**src/rtl/framebuffer_writer.sv**
```systemverilog
// Pixel writer for a frame buffer: queues incoming pixels, drops off-screen ones,
// and fills the whole screen with one colour when asked to clear.
//
// state  | meaning
// IDLE   | drain the pixel FIFO one entry per cycle; start a pending fill once the FIFO is empty
// CLEAR  | write the latched colour to every screen address, 0 up to the last one
module framebuffer_writer #(
  parameter int SCREEN_W   = 160,
  parameter int SCREEN_H   = 120,
  parameter int FIFO_DEPTH = 4
) (
  input  logic        clk,
  input  logic        resetn,
  input  logic        px_valid,
  output logic        px_ready,
  input  logic [7:0]  px_x,
  input  logic [6:0]  px_y,
  input  logic [2:0]  px_colour,
  input  logic        clear_req,
  input  logic [2:0]  clear_colour,
  output logic [14:0] fb_addr,
  output logic [2:0]  fb_data,
  output logic        fb_we,
  output logic        clear_done,
  output logic        busy,
  output logic [7:0]  drop_count
);

  localparam int          AW      = $clog2(FIFO_DEPTH);
  localparam logic [14:0] LP_LAST = 15'(SCREEN_W * SCREEN_H - 1);
  localparam logic [15:0] LP_W    = 16'(SCREEN_W);
  localparam logic [15:0] LP_H    = 16'(SCREEN_H);

  localparam logic [0:0] S_IDLE  = 1'b0;
  localparam logic [0:0] S_CLEAR = 1'b1;

  logic [17:0] r_mem [FIFO_DEPTH];
  logic [AW:0] r_wr_ptr;
  logic [AW:0] r_rd_ptr;
  logic [0:0]  r_state;
  logic        r_alive;
  logic        r_clear_pending;
  logic [2:0]  r_clear_colour;
  logic [14:0] r_fill_cnt;

  logic        w_empty;
  logic        w_full;
  logic        w_push;
  logic        w_pop;
  logic [17:0] w_head;
  logic [7:0]  w_hx;
  logic [6:0]  w_hy;
  logic [2:0]  w_hc;
  logic        w_offscreen;
  logic [14:0] w_pix_addr;

  assign w_empty = (r_wr_ptr == r_rd_ptr);
  assign w_full  = (r_wr_ptr[AW] != r_rd_ptr[AW]) &&
                   (r_wr_ptr[AW-1:0] == r_rd_ptr[AW-1:0]);

  // r_alive keeps ready low through reset; clear_done holds it off for the pulse cycle.
  assign px_ready = r_alive && !w_full && !r_clear_pending &&
                    (r_state != S_CLEAR) && !clear_done;
  assign busy     = !w_empty || r_clear_pending || (r_state == S_CLEAR);

  assign w_push = px_valid && px_ready;
  assign w_pop  = (r_state == S_IDLE) && !w_empty;

  assign w_head            = r_mem[r_rd_ptr[AW-1:0]];
  assign {w_hx, w_hy, w_hc} = w_head;
  assign w_offscreen       = ({8'd0, w_hx} >= LP_W) || ({9'd0, w_hy} >= LP_H);
  assign w_pix_addr        = 15'(w_hy) * 15'(SCREEN_W) + 15'(w_hx);

  always_ff @(posedge clk) begin
    if (w_push) r_mem[r_wr_ptr[AW-1:0]] <= {px_x, px_y, px_colour};
  end

  always_ff @(posedge clk or negedge resetn) begin
    if (!resetn) begin
      r_wr_ptr        <= '0;
      r_rd_ptr        <= '0;
      r_state         <= S_IDLE;
      r_alive         <= 1'b0;
      r_clear_pending <= 1'b0;
      r_clear_colour  <= 3'd0;
      r_fill_cnt      <= 15'd0;
      fb_addr         <= 15'd0;
      fb_data         <= 3'd0;
      fb_we           <= 1'b0;
      clear_done      <= 1'b0;
      drop_count      <= 8'd0;
    end else begin
      r_alive    <= 1'b1;
      fb_we      <= 1'b0;
      clear_done <= 1'b0;
      if (w_push) r_wr_ptr <= r_wr_ptr + 1'b1;
      if (w_pop)  r_rd_ptr <= r_rd_ptr + 1'b1;

      case (r_state)
        S_IDLE: begin
          if (w_pop) begin
            if (w_offscreen) begin
              if (drop_count != 8'hFF) drop_count <= drop_count + 8'd1;
            end else begin
              fb_we   <= 1'b1;
              fb_addr <= w_pix_addr;
              fb_data <= w_hc;
            end
          end else if (r_clear_pending) begin
            r_state    <= S_CLEAR;
            r_fill_cnt <= 15'd0;
          end
          if (clear_req && !r_clear_pending) begin
            r_clear_pending <= 1'b1;
            r_clear_colour  <= clear_colour;
          end
        end
        S_CLEAR: begin
          fb_we   <= 1'b1;
          fb_addr <= r_fill_cnt;
          fb_data <= r_clear_colour;
          if (r_fill_cnt == LP_LAST) begin
            r_state         <= S_IDLE;
            r_clear_pending <= 1'b0;
            clear_done      <= 1'b1;
          end else begin
            r_fill_cnt <= r_fill_cnt + 15'd1;
          end
        end
        default: r_state <= S_IDLE;
      endcase
    end
  end

endmodule

```
**config.mk**
```make
export PLATFORM = asap7
export DESIGN_NAME = framebuffer_writer
export DESIGN_NICKNAME = d
export VERILOG_FILES = /design/src/rtl/framebuffer_writer.sv
export SDC_FILE = /design/constraint.sdc
export NUM_CORES = 1
export LEC_CHECK = 0
export BUFFER_PORTS_ARGS = -buffer_cell BUFx2_ASAP7_75t_R
export CAP_MARGIN = 25
export CORE_AREA = 3 3 24.2 13.9
export CORNER = TC
export CTS_BUF_LIST = BUFx4_ASAP7_75t_R
export CTS_CLUSTER_SIZE = 28
export DETAILED_ROUTE_END_ITERATION = 12
export DIE_AREA = 0 0 27.2 16.9
export PLACE_DENSITY = 0.58
export SETUP_SLACK_MARGIN = 10.0
export SLEW_MARGIN = 10
export SYNTH_ARGS = -nofsm -noshare
export SYNTH_HDL_FRONTEND = slang
export SYNTH_SLANG_ARGS = --single-unit
```
**constraint.sdc**
```tcl
# times in ps, capacitances in fF
create_clock -name clk -period 703 [get_ports clk]
set_input_delay 140.6 -clock clk [delete_from_list [all_inputs] [get_ports clk]]
set_output_delay 140.6 -clock clk [all_outputs]
set_load 5 [all_outputs]
```
==> results of run 1 <==
==> how the worst max path moves through the flow <==
stage	startpoint	to	slack [ps]	cells after the start
after global placement	r_rd_ptr[1]	fb_addr[13]	103	13
after detailed placement	r_rd_ptr[1]	fb_addr[13]	92	13
final	r_rd_ptr[1]	fb_addr[13]	82	13
after CTS	r_rd_ptr[1]	fb_addr[13]	85	13
after global routing	r_rd_ptr[1]	fb_addr[13]	61	14
after floorplan	r_rd_ptr[1]	fb_addr[13]	150	15
==> per-layer routing <==
metal / vias to the layer above / share of wire, % / wire (microns) / GRT usage (%)
M1: 2405 / - / - / -
M4: 69 / 7.0 / 136 / 1.95
M3: 270 / 43 / 845 / 8.84
M5: 0 / 4.3 / 84 / 1.90
M7: - / 0 / 0 / 0
M2: 3490 / 45 / 881 / 12.7
M6: 0 / 0 / 0 / 0
==> power by group <==
group / switching, W / internal, W / total (W)
registers: 0.0000000238 / 0.000181 / 0.000182
clock network: 0.0000829 / 0.0000616 / 0.000145
logic: 0.00000601 / 0.00000182 / 0.00000791
==> per-stage QoR <==
stage	total power, W	utilization (%)	setup WS [ps]	std cells	cell area, sq um
final	0.000334	47.1	81.7	872	105
after global routing	0.000344	47.1	60.7	872	105
after CTS	0.000336	47.1	85.2	872	105
after global placement	0.000196	45.7	103	840	102
after floorplan	0.000191	-	150	737	97.8
after detailed placement	0.000196	45.7	92.0	840	102
==> kinds of logic (layout without fill, tap and decap cells) <==
group,count (synthesis),in the layout,synth area share (%)
adders and majority gates,5,5,0.994
AOI/OAI and AO/OA,199,199,23.7
DFF,127,127,43.9
and+or+nand+nor,201,201,19.3
buffers and inverters,118,175,6.85
xor gates and xnor gates,31,31,5.26
other,1,56,0.0459
==> registers in the layout, summed over array words and instances, names as in the netlist <==
name,flops
r_state,1
clear_done,1
fb_data,3
r_rd_ptr,3
r_clear_colour,3
r_wr_ptr,3
r_clear_pending,1
r_mem,72
drop_count,8
fb_we,1
r_alive,1
fb_addr,15
r_fill_cnt,15
==> worst max-delay path, delay by kind of cell, from the launching register on <==
kind / cells / cell delay (ps)
and+or+nand+nor: 6 / 167
adders and majority gates: 2 / 92
AOI/OAI and AO/OA: 4 / 132
buffers and inverters: 1 / 75
DFF: 1 / 121
==> cell type report <==
| class | count | area (sq um) | area share (%) |
|---|---|---|---|
| Inverter | 80 | 3.56 | 3.39 |
| Tie cell | 56 | 2.45 | 2.34 |
| Timing Repair Buffer | 63 | 4.72 | 4.50 |
| Multi-Input combinational cell | 436 | 47.0 | 44.8 |
| Sequential cell | 127 | 41.8 | 39.9 |
| Tap cell | 78 | 2.27 | 2.17 |
| Clock buffer | 22 | 2.25 | 2.14 |
| Clock inverter | 10 | 0.816 | 0.779 |
==> placed cells by master, fill, tap and decap left out, types with 4 or more instances in the layout <==
cell type,n
AOI221x1_ASAP7_75t_R,6
OR3x1_ASAP7_75t_R,10
XOR2x2_ASAP7_75t_R,4
OR2x2_ASAP7_75t_R,16
AOI22x1_ASAP7_75t_R,4
OA21x2_ASAP7_75t_R,79
NOR2x1_ASAP7_75t_R,15
DFFASRHQNx1_ASAP7_75t_R,55
FAx1_ASAP7_75t_R,4
INVx1_ASAP7_75t_R,78
NAND2x1_ASAP7_75t_R,97
BUFx2_ASAP7_75t_R,54
AO22x2_ASAP7_75t_R,6
BUFx3_ASAP7_75t_R,9
DFFHQNx1_ASAP7_75t_R,72
AO32x1_ASAP7_75t_R,5
XNOR2x2_ASAP7_75t_R,24
AND3x1_ASAP7_75t_R,12
OAI21x1_ASAP7_75t_R,13
OA211x2_ASAP7_75t_R,24
AO21x1_ASAP7_75t_R,41
OR4x2_ASAP7_75t_R,6
AND2x2_ASAP7_75t_R,32
AO221x1_ASAP7_75t_R,4
INVx3_ASAP7_75t_R,4
AO22x1_ASAP7_75t_R,5
AO211x2_ASAP7_75t_R,5
BUFx4_ASAP7_75t_R,22
TIEHIx1_ASAP7_75t_R,56
==> impl_metrics.env, run 1 <==
export IMPL_run_status="finished, final reports clean"
export IMPL_finalCritPeriodShare_pct=88.4
export IMPL_cp_cell_sequence="BUFx3 -> OA211x2 -> NOR2x1 -> OR2x2 -> FAx1 -> AND2x2 -> AO221x1 -> AND4x1 -> AND2x2 -> AND2x2 -> FAx1 -> AOI22x1 -> OA21x2"
export IMPL_max_cap_violations=0
export IMPL_top_flip_flop_cell_by_instance_count_after_synthesis="DFFHQNx1_ASAP7_75t_R"
export IMPL_final_setup_skew_ps=6.10
export IMPL_buffer_ports_inserted=54
export IMPL_crit_required_ps=761
export IMPL_synth_avg_cell_area_sq_um=0.140
export IMPL_cts_tree="built"
export IMPL_die_y_microns=16.9
export IMPL_final_setup_viol_count=0
export IMPL_critical_path_slowest_cell="DFFASRHQNx1_ASAP7_75t_R"
export IMPL_first_global_vias=5511
export IMPL_postSynthRegisterBits=127
export IMPL_post_cts_resized_instances=0
export IMPL_layout_area_overhead_vs_synth_pct=9.95
export IMPL_hold_path_class="reg -> reg"
export IMPL_power_density_nw_per_um2=3180
export IMPL_drt_iter0_markers=116
export IMPL_final_hold_viol_count=0
export IMPL_die_x_microns=27.2
export IMPL_num_vias=6234
export IMPL_drt_pre_antenna_iters=4
export IMPL_min_path_cells=1
export IMPL_power_static_leakage_nw=103
export IMPL_vdd_drop_max_v=0.00118
export IMPL_clockBufferDepth=2
export IMPL_worst_skew_pair_late_latency_ps=77
export IMPL_worstReg2RegEnd="fb_addr[13]"
export IMPL_place_hpwl_mm=1.40
export IMPL_std_cell_rows=39
export IMPL_slew_violations=0
export IMPL_die_area_sq_um=460
export IMPL_drt_wirelength_per_cell_microns=2.23
export IMPL_ys_top_cells_by_area="DFFHQNx1_ASAP7_75t_R 22%, DFFASRHQNx1_ASAP7_75t_R 22%, NAND2x1_ASAP7_75t_R 8.9%, OA21x2_ASAP7_75t_R 8.5%, XNOR2x2_ASAP7_75t_R 4.0%"
export IMPL_grt_pass1_wl_mm=3.02
export IMPL_cts_sinks=127
export IMPL_reg2reg_depth=13
export IMPL_global_route_overflow_total=0
export IMPL_fmaxAchievable_mhz=1610
export IMPL_critical_path_arrival_ps=680
export IMPL_postSynthCellCount=682
export IMPL_worst_path_most_repeated_cell="AND2x2_ASAP7_75t_R"
export IMPL_worst_hold_path_endpoint="drop_count[7]"
export IMPL_synthMostInstantiatedCell="NAND2x1_ASAP7_75t_R"
export IMPL_fin_setup_tns_ps=0
export IMPL_synth_top_cells_by_count="97 x NAND2x1_ASAP7_75t_R, 79 x OA21x2_ASAP7_75t_R, 78 x INVx1_ASAP7_75t_R"
export IMPL_regToRegStartpoint="r_rd_ptr[1]"
export IMPL_critPathLaunchType="register"
export IMPL_clockRootBuffer="BUFx4_ASAP7_75t_R"
export IMPL_antenna_left=0
export IMPL_htreeDepth=4
export IMPL_netlist_top_cell_by_area="DFFHQNx1_ASAP7_75t_R"
export IMPL_detail_route_drc_violations=0
export IMPL_track_usage_pct=5.17
export IMPL_cts_buffers=17
export IMPL_worst_hold_slack_ps=59.1
export IMPL_synth_top_area_share_pct=22.0
export IMPL_critical_path_max_stage_delay_ps=121
export IMPL_cts_post_setup_buffers_inserted=0
export IMPL_regToRegSetupSlack_ps=82
export IMPL_filler_cell_count=1170
export IMPL_antenna_cell_count=0
export IMPL_async_flop_share_pct=43.3
export IMPL_top_level_ports=55
export IMPL_core_sq_um=223
export IMPL_design_final_nets=810
export IMPL_post_route_min_period_ps=621
export IMPL_cts_hold_bufs=0
export IMPL_gp_routability_congestion=0.530
export IMPL_layout_drive_gt1_share_pct=37.8
export IMPL_grt_start_max_net_pins=56
export IMPL_seq_area_frac_synth_pct=43.9
export IMPL_netlist_area_sq_um=95.4
export IMPL_ys_types=46
export IMPL_yosysWarnings=1
export IMPL_initial_util_pct=42.8
export IMPL_worst_slew_pin_slew_ps=250
export IMPL_slew_headroom_pct=21.9
export IMPL_clkSlewWorstSetupHoldPaths_ps=24
export IMPL_crit_path_category="reg -> reg"
export IMPL_end_kind="register"
export IMPL_hold_path_startpoint="drop_count[7]"
export IMPL_worstPathMaxFanout=38
export IMPL_setup_repair_after_global_routing_missed_its_margin="false"
export IMPL_ratio_of_routed_vias_to_standard_cells=7.15
export IMPL_detail_route_wirelength_mm=1.95
Note: power is estimated with default switching activity, not from simulation.
==> inputs of run 2 (changes only) <==
--- a/config.mk
+++ b/config.mk
@@ -5,16 +5,18 @@
 export SDC_FILE = /design/constraint.sdc
 export NUM_CORES = 1
 export LEC_CHECK = 0
+export ABC_AREA = 1
 export BUFFER_PORTS_ARGS = -buffer_cell BUFx2_ASAP7_75t_R
 export CAP_MARGIN = 25
-export CORE_AREA = 3 3 24.2 13.9
+export CORE_AREA = 3 3 25.3 14.4
 export CORNER = TC
 export CTS_BUF_LIST = BUFx4_ASAP7_75t_R
 export CTS_CLUSTER_SIZE = 28
 export DETAILED_ROUTE_END_ITERATION = 12
-export DIE_AREA = 0 0 27.2 16.9
+export DIE_AREA = 0 0 28.3 17.4
 export PLACE_DENSITY = 0.58
 export SETUP_SLACK_MARGIN = 10.0
+export SKIP_LAST_GASP = 1
 export SLEW_MARGIN = 10
 export SYNTH_ARGS = -nofsm -noshare
 export SYNTH_HDL_FRONTEND = slang
==> run 2 against run 1 <==
  * Sequential cell count unchanged
  * Critical endpoint unchanged
  * Via count increased by 8.2%
  * Sequential power increased by 53%
  * Sequential share of layout area decreased by 2.9 points
  * Clock skew decreased by 0.15 ps
  * Clock power decreased by 3%
  * Area after synthesis increased by 11%
  * Fmax increased by 12%
  * Largest power group is now combinational logic
  * First-iteration DRC count increased by 56%
  * Cell count increased by 15%
  * Critical path type unchanged
  * Register-to-register slack improved by 66 ps
==> impl_metrics.env, run 2 <==
export IMPL_dpl_cell_count=967
export IMPL_worstPathMaxFanout=55
export IMPL_global_route_overflow_total=0
export IMPL_p_comb_share_pct=60.3
export IMPL_yosysWarnings=1
export IMPL_grt_start_max_net_pins=56
export IMPL_max_cap_violations=0
export IMPL_initial_util_pct=42.8
export IMPL_grtUsagem3_pct=8.90
export IMPL_grt_pass1_wl_mm=3.24
export IMPL_worst_skew_pair_late_latency_ps=77
export IMPL_postSynthRegisterBits=127
export IMPL_total_length_of_routed_m4_wires_microns=140
export IMPL_detail_route_drc_violations=0
export IMPL_cts_sinks=127
export IMPL_cts_hold_bufs=0
export IMPL_clockBufferDepth=2
export IMPL_synth_top_cells_by_count="128 x NOR2x1_ASAP7_75t_R, 117 x INVx1_ASAP7_75t_R, 89 x AO21x1_ASAP7_75t_R"
export IMPL_largest_register_ffs=72
export IMPL_dr_wl_m3_microns=879
export IMPL_cpLargestDelayFamily="simple AND/OR/NAND/NOR gates"
export IMPL_slew_violations=0
export IMPL_power_frac_clock_pct=13.3
export IMPL_drt_pre_antenna_iters=4
export IMPL_critPathLaunchType="register"
export IMPL_async_flop_share_pct=43.3
export IMPL_grt_most_used_layer="M2"
export IMPL_layout_drive_gt1_share_pct=22.7
export IMPL_power_density_nw_per_um2=9330
export IMPL_power_report_internal_total_w=0.000559
export IMPL_worst_slew_pin_slew_ps=244
export IMPL_die_y_microns=17.4
export IMPL_track_usage_pct=5.13
export IMPL_netlist_area_sq_um=106
export IMPL_post_cts_resized_instances=0
export IMPL_end_kind="register"
export IMPL_run_status="finished, final reports clean"
export IMPL_cp_cell_sequence="BUFx6f -> NOR2x1 -> INVx1 -> AOI21x1 -> NOR2x2 -> NAND2x1 -> NAND2x1 -> INVx2 -> FAx1 -> OAI21x1 -> NAND2x1 -> NOR2x2 -> NAND2x2 -> NOR2x1 -> FAx1 -> AOI221x1"
export IMPL_flop_pwr_share_pct=26.4
export IMPL_die_x_microns=28.3
export IMPL_mostFrequentLayoutCells="128 x NOR2x1_ASAP7_75t_R, 117 x INVx1_ASAP7_75t_R, 89 x AO21x1_ASAP7_75t_R, 72 x DFFHQNx1_ASAP7_75t_R, 67 x NAND2x1_ASAP7_75t_R"
export IMPL_post_route_min_period_ps=555
export IMPL_std_cell_rows=41
export IMPL_cp_buffers_inverters=3
export IMPL_final_setup_skew_ps=5.95
export IMPL_filler_cell_count=1277
export IMPL_top_flip_flop_cell_by_instance_count_after_synthesis="DFFHQNx1_ASAP7_75t_R"
export IMPL_htreeDepth=4
export IMPL_critical_path_slowest_cell="DFFASRHQNx1_ASAP7_75t_R"
export IMPL_final_hold_viol_count=0
export IMPL_fmaxAchievable_mhz=1800
export IMPL_regToRegStartpoint="r_rd_ptr[0]"
export IMPL_critical_path_max_stage_delay_ps=69
export IMPL_cts_tree="built"
export IMPL_reg2reg_depth=16
export IMPL_gp_routability_congestion=0.557
export IMPL_slew_headroom_pct=23.7
export IMPL_antenna_left=0
export IMPL_worstReg2RegEnd="fb_addr[13]"
export IMPL_crit_required_ps=756
export IMPL_synth_avg_cell_area_sq_um=0.131
export IMPL_first_global_vias=6140
export IMPL_die_area_sq_um=492
export IMPL_num_vias=6746
export IMPL_grt_m4_usage_pct=1.79
export IMPL_antenna_cell_count=0
export IMPL_synth_top_area_share_pct=19.9
export IMPL_fin_setup_tns_ps=0
export IMPL_netSwitchingFraction_pct=47.0
export IMPL_layout_area_overhead_vs_synth_pct=7.10
export IMPL_worst_path_most_repeated_cell="NAND2x1_ASAP7_75t_R"
export IMPL_seq_area_frac_synth_pct=39.7
export IMPL_use_m2_pct=12.9
export IMPL_ys_types=41
export IMPL_regToRegSetupSlack_ps=148
export IMPL_detail_route_wirelength_mm=2.07
export IMPL_ys_top_cells_by_area="DFFHQNx1_ASAP7_75t_R 20%, DFFASRHQNx1_ASAP7_75t_R 20%, NOR2x1_ASAP7_75t_R 11%, AO21x1_ASAP7_75t_R 7.4%, NAND2x1_ASAP7_75t_R 5.6%"
export IMPL_finalCritPeriodShare_pct=79.0
export IMPL_buffer_ports_inserted=54
export IMPL_postSynthCellCount=808
export IMPL_ratio_of_routed_vias_to_standard_cells=6.75
export IMPL_power_static_leakage_nw=89.0
export IMPL_drt_iter0_markers=181
export IMPL_netSwitchingPower_w=0.000495
export IMPL_clockRootBuffer="BUFx4_ASAP7_75t_R"
export IMPL_wirelength_m2_microns=971
export IMPL_crit_start="r_rd_ptr[0]"
export IMPL_cp_num_cells=16
export IMPL_hold_path_class="reg -> reg"
export IMPL_clkSlewWorstSetupHoldPaths_ps=24
export IMPL_final_setup_viol_count=0
export IMPL_synthMostInstantiatedCell="NOR2x1_ASAP7_75t_R"
export IMPL_critical_path_arrival_ps=608
export IMPL_top_level_ports=55
export IMPL_place_hpwl_mm=1.55
export IMPL_cts_buffers=17
export IMPL_final_common_cell="NOR2x1_ASAP7_75t_R"
export IMPL_final_cell_count_no_fill=999
export IMPL_design_final_nets=933
export IMPL_setup_worst_path_end="fb_addr[13]"
export IMPL_post_route_util_pct=45.9
export IMPL_drt_wirelength_per_cell_microns=2.07
export IMPL_cts_post_setup_buffers_inserted=0
export IMPL_crit_path_category="reg -> reg"
export IMPL_netlist_top_cell_by_area="DFFHQNx1_ASAP7_75t_R"
export IMPL_core_sq_um=246
export IMPL_setup_repair_after_global_routing_missed_its_margin="false"
export IMPL_vdd_drop_max_v=0.00337
==> run 2: cell types whose count changed in the layout (fill, tap and decap cells not counted), moves of 10 or more <==
cell / previous run / this run
INVx1_ASAP7_75t_R: 78 / 117
OAI21x1_ASAP7_75t_R: 13 / 39
OA21x2_ASAP7_75t_R: 79 / 39
AOI21x1_ASAP7_75t_R: 3 / 30
XOR2x2_ASAP7_75t_R: 4 / 16
NAND2x1_ASAP7_75t_R: 97 / 67
OA211x2_ASAP7_75t_R: 24 / 1
NOR2x1_ASAP7_75t_R: 15 / 128
NOR2x2_ASAP7_75t_R: 0 / 10
XNOR2x2_ASAP7_75t_R: 24 / 3
OR2x2_ASAP7_75t_R: 16 / 1
AO21x1_ASAP7_75t_R: 41 / 89
==> run 2: routing by layer <==
metal / vias up / share of wire, %
M1: 2685 / -
M7: - / 0
M4: 54 / 6.8
M5: 0 / 3.9
M3: 264 / 42
M6: 0 / 0
M2: 3743 / 47
==> run 2: stage by stage <==
step	setup slack [ps]	total power (W)	hold WS, ps	area (sq um)
after detailed placement	158	0.000926	57.5	110
final	148	0.00105	56.4	113
after floorplan	233	0.000884	53.8	108
after global routing	120	0.00110	57.6	113
after CTS	150	0.00106	57.0	113
after global placement	171	0.000921	55.6	110
==> run 2: layout make-up <==
class	instances	area, sq um	share of cell area [%]
multi-input combinational	516	53.2	47.0
sequential	127	41.8	37.0
inverter	125	5.63	4.98
timing repair buffer	61	4.61	4.08
tie	56	2.45	2.17
tap	82	2.39	2.12
clock buffer	20	2.04	1.81
clock inverter	12	0.875	0.774
==> run 2: worst min path at each step <==
stage,from,to,cells past startpoint
detailed placement,drop_count[7],drop_count[7],1
CTS,fb_addr[7],fb_addr[7],1
finish,r_fill_cnt[14],r_fill_cnt[14],1
global route,r_fill_cnt[14],r_fill_cnt[14],1
floorplan,drop_count[7],drop_count[7],1
global placement,drop_count[7],drop_count[7],1
==> run 2: logic make-up (layout without fill, tap and decap cells) <==
group,count (synthesis),count (layout),synth area share (%)
xor+xnor,21,21,3.22
other cells,1,56,0.0415
compound gates,223,223,22.4
buf+inv,164,218,9.91
flops,127,127,39.7
simple gates,268,268,24.0
fa+ha+maj,4,4,0.774
==> run 2: power groups by stage <==
stage / logic, W / clock network, W / registers [W]
after floorplan: 0.000605 / 0 / 0.000280
after global placement: 0.000635 / 0 / 0.000286
after detailed placement: 0.000640 / 0 / 0.000286
after CTS: 0.000641 / 0.000142 / 0.000278
after global routing: 0.000671 / 0.000150 / 0.000281
final: 0.000636 / 0.000140 / 0.000278
==> inputs of run 3 (changes only) <==
==> constraint.sdc (replaced) <==
# times in ps, capacitances in fF
create_clock -name clk -period 580 [get_ports clk]
set_input_delay 116 -clock clk [delete_from_list [all_inputs] [get_ports clk]]
set_output_delay 116 -clock clk [all_outputs]
set_load 5 [all_outputs]
==> run 3 against run 2 <==
  * Fmax rose by 7.3%
  * Non-clock buffer count up 6
  * Total power rose by 22%
  * Hold slack lost 17 ps
  * Die area unchanged
  * Highest routed layer unchanged
==> impl_metrics.env, run 3 (synthesis results as in run 2) <==
export IMPL_place_hpwl_mm=1.52
export IMPL_clockBufferDepth=2
export IMPL_cts_hold_bufs=0
export IMPL_first_global_vias=5960
export IMPL_final_hold_viol_count=0
export IMPL_fin_setup_tns_ps=0
export IMPL_global_route_overflow_total=0
export IMPL_critPathLaunchType="register"
export IMPL_initial_util_pct=42.8
export IMPL_end_kind="register"
export IMPL_preCtsSetupSlack_ps=69.2
export IMPL_cts_sinks=127
export IMPL_max_cap_violations=0
export IMPL_layout_drive_gt1_share_pct=23.2
export IMPL_worst_path_most_repeated_cell="NAND2x1_ASAP7_75t_R"
export IMPL_ratio_of_routed_vias_to_standard_cells=6.76
export IMPL_mostFrequentLayoutCells="128 x NOR2x1_ASAP7_75t_R, 117 x INVx1_ASAP7_75t_R, 89 x AO21x1_ASAP7_75t_R, 72 x DFFHQNx1_ASAP7_75t_R, 67 x NAND2x1_ASAP7_75t_R"
export IMPL_gp_routability_congestion=0.551
export IMPL_finalCritPeriodShare_pct=89.2
export IMPL_drt_wirelength_per_cell_microns=2.06
export IMPL_critical_path_slowest_cell="DFFASRHQNx1_ASAP7_75t_R"
export IMPL_power_report_internal_total_w=0.000682
export IMPL_worst_slew_pin_slew_ps=149
export IMPL_drt_iter0_markers=101
export IMPL_worst_skew_pair_late_latency_ps=77
export IMPL_setup_repair_after_global_routing_missed_its_margin="false"
export IMPL_dpl_cell_count=971
export IMPL_p_comb_share_pct=60.4
export IMPL_grt_start_max_net_pins=56
export IMPL_final_common_cell="NOR2x1_ASAP7_75t_R"
export IMPL_slew_headroom_pct=53.5
export IMPL_clkSlewWorstSetupHoldPaths_ps=25
export IMPL_buffer_ports_inserted=54
export IMPL_critical_path_max_stage_delay_ps=69
export IMPL_crit_path_category="reg -> reg"
export IMPL_flop_pwr_share_pct=26.2
export IMPL_track_usage_pct=5.08
export IMPL_num_vias=6789
export IMPL_worstPathMaxFanout=55
export IMPL_drt_pre_antenna_iters=4
export IMPL_largest_register_ffs=72
export IMPL_post_route_min_period_ps=518
export IMPL_netSwitchingFraction_pct=46.8
export IMPL_final_setup_viol_count=0
export IMPL_detail_route_drc_violations=0
export IMPL_crit_required_ps=632
export IMPL_std_cell_rows=41
export IMPL_run_status="finished, final reports clean"
export IMPL_slew_violations=0
export IMPL_power_frac_clock_pct=13.4
export IMPL_grt_pass1_wl_mm=3.18
export IMPL_placed_cell_area_sq_um=110
export IMPL_die_area_sq_um=492
export IMPL_vdd_drop_max_v=0.00396
export IMPL_critical_path_arrival_ps=570
export IMPL_die_y_microns=17.4
export IMPL_final_setup_skew_ps=6.19
export IMPL_reg2reg_depth=16
export IMPL_power_density_nw_per_um2=11200
export IMPL_design_final_nets=939
export IMPL_post_cts_resized_instances=0
export IMPL_detail_route_wirelength_mm=2.07
export IMPL_fmaxAchievable_mhz=1930
export IMPL_top_level_ports=55
export IMPL_netSwitchingPower_w=0.000600
export IMPL_clockRootBuffer="BUFx4_ASAP7_75t_R"
export IMPL_hold_path_class="in -> async"
export IMPL_power_static_leakage_nw=90.8
export IMPL_final_cell_count_no_fill=1005
export IMPL_cp_cell_sequence="BUFx10 -> NOR2x1 -> INVx1 -> AOI21x1 -> NOR2x2 -> NAND2x1 -> NAND2x1 -> INVx2 -> FAx1 -> OAI21x1 -> NAND2x1 -> NOR2x2 -> NAND2x2 -> NOR2x1 -> FAx1 -> AOI221x1"
export IMPL_cts_buffers=17
export IMPL_cts_tree="built"
export IMPL_stdcell_area_sq_um=114
export IMPL_antenna_left=0
export IMPL_layout_area_overhead_vs_synth_pct=8.10
export IMPL_post_route_worst_setup_slack_ps=62.4
export IMPL_cts_post_setup_buffers_inserted=0
export IMPL_htreeDepth=4
export IMPL_antenna_cell_count=0
export IMPL_die_x_microns=28.3
export IMPL_core_sq_um=246
-- run 3: changes by cell type in the layout (fill, tap and decap cells not counted) --
cell	change
BUFx3_ASAP7_75t_R	+4
INVx3_ASAP7_75t_R	-4
INVx5_ASAP7_75t_R	+2
BUFx10_ASAP7_75t_R	+1
BUFx12f_ASAP7_75t_R	+1
BUFx16f_ASAP7_75t_R	+1
BUFx6f_ASAP7_75t_R	-1
INVx2_ASAP7_75t_R	+1
INVx4_ASAP7_75t_R	+1
-- run 3: per-layer routing --
metal	part of all wire [%]	routed length [microns]	GRT usage, %
M2	46	955	12.6
M3	43	892	8.83
M4	6.6	136	1.84
M5	4.1	84	1.67
M6	0	0	0
M7	0	0	0
-- run 3: final cells by class --
cell class	count	area, sq um
Tap cell	82	2.39
Fill cell	1301	132
Clock buffer	20	2.04
Clock inverter	12	0.933
Inverter	125	5.63
Tie cell	56	2.45
Multi-Input combinational cell	516	53.2
Timing Repair Buffer	67	5.60
Sequential cell	127	41.8
-- run 3: worst max-delay path: cells and delay by family, from the launching register on --
kind	cells	cell delay, ps
buffers and inverters	3	75
AOI/OAI and AO/OA	3	60
DFF	1	69
and+or+nand+nor	8	187
adders and majority gates	2	85
-- run 3: power by group through the flow --
stage | sequential, W | combinational [W] | clock (W)
6_report | 0.000335 | 0.000775 | 0.000172
5_1_grt | 0.000338 | 0.000818 | 0.000183
4_1_cts | 0.000336 | 0.000780 | 0.000174
3_5_place_dp | 0.000345 | 0.000779 | 0
3_3_place_gp | 0.000344 | 0.000775 | 0
2_1_floorplan | 0.000339 | 0.000733 | 0
-- run 3: worst paths after layout --
path	to	slack [ps]	from
min in group clk	drop_count[7]	56	drop_count[7]
max in group asynchronous	drop_count[5]	438	resetn
min	fb_addr[2]	39	resetn
min reg2reg	drop_count[7]	56	drop_count[7]
max	fb_addr[13]	62	r_rd_ptr[0]
max reg2reg	fb_addr[13]	62	r_rd_ptr[0]
-- run 3: metrics by stage --
stage | total power [W] | hold slack, ps | utilization, %
final | 0.00128 | 39.0 | 46.3
after detailed placement | 0.00112 | 56.4 | 44.9
after global routing | 0.00134 | 32.9 | 46.3
after floorplan | 0.00107 | 53.8 | -
after global placement | 0.00112 | 55.2 | 44.9
after CTS | 0.00129 | 53.4 | 46.1
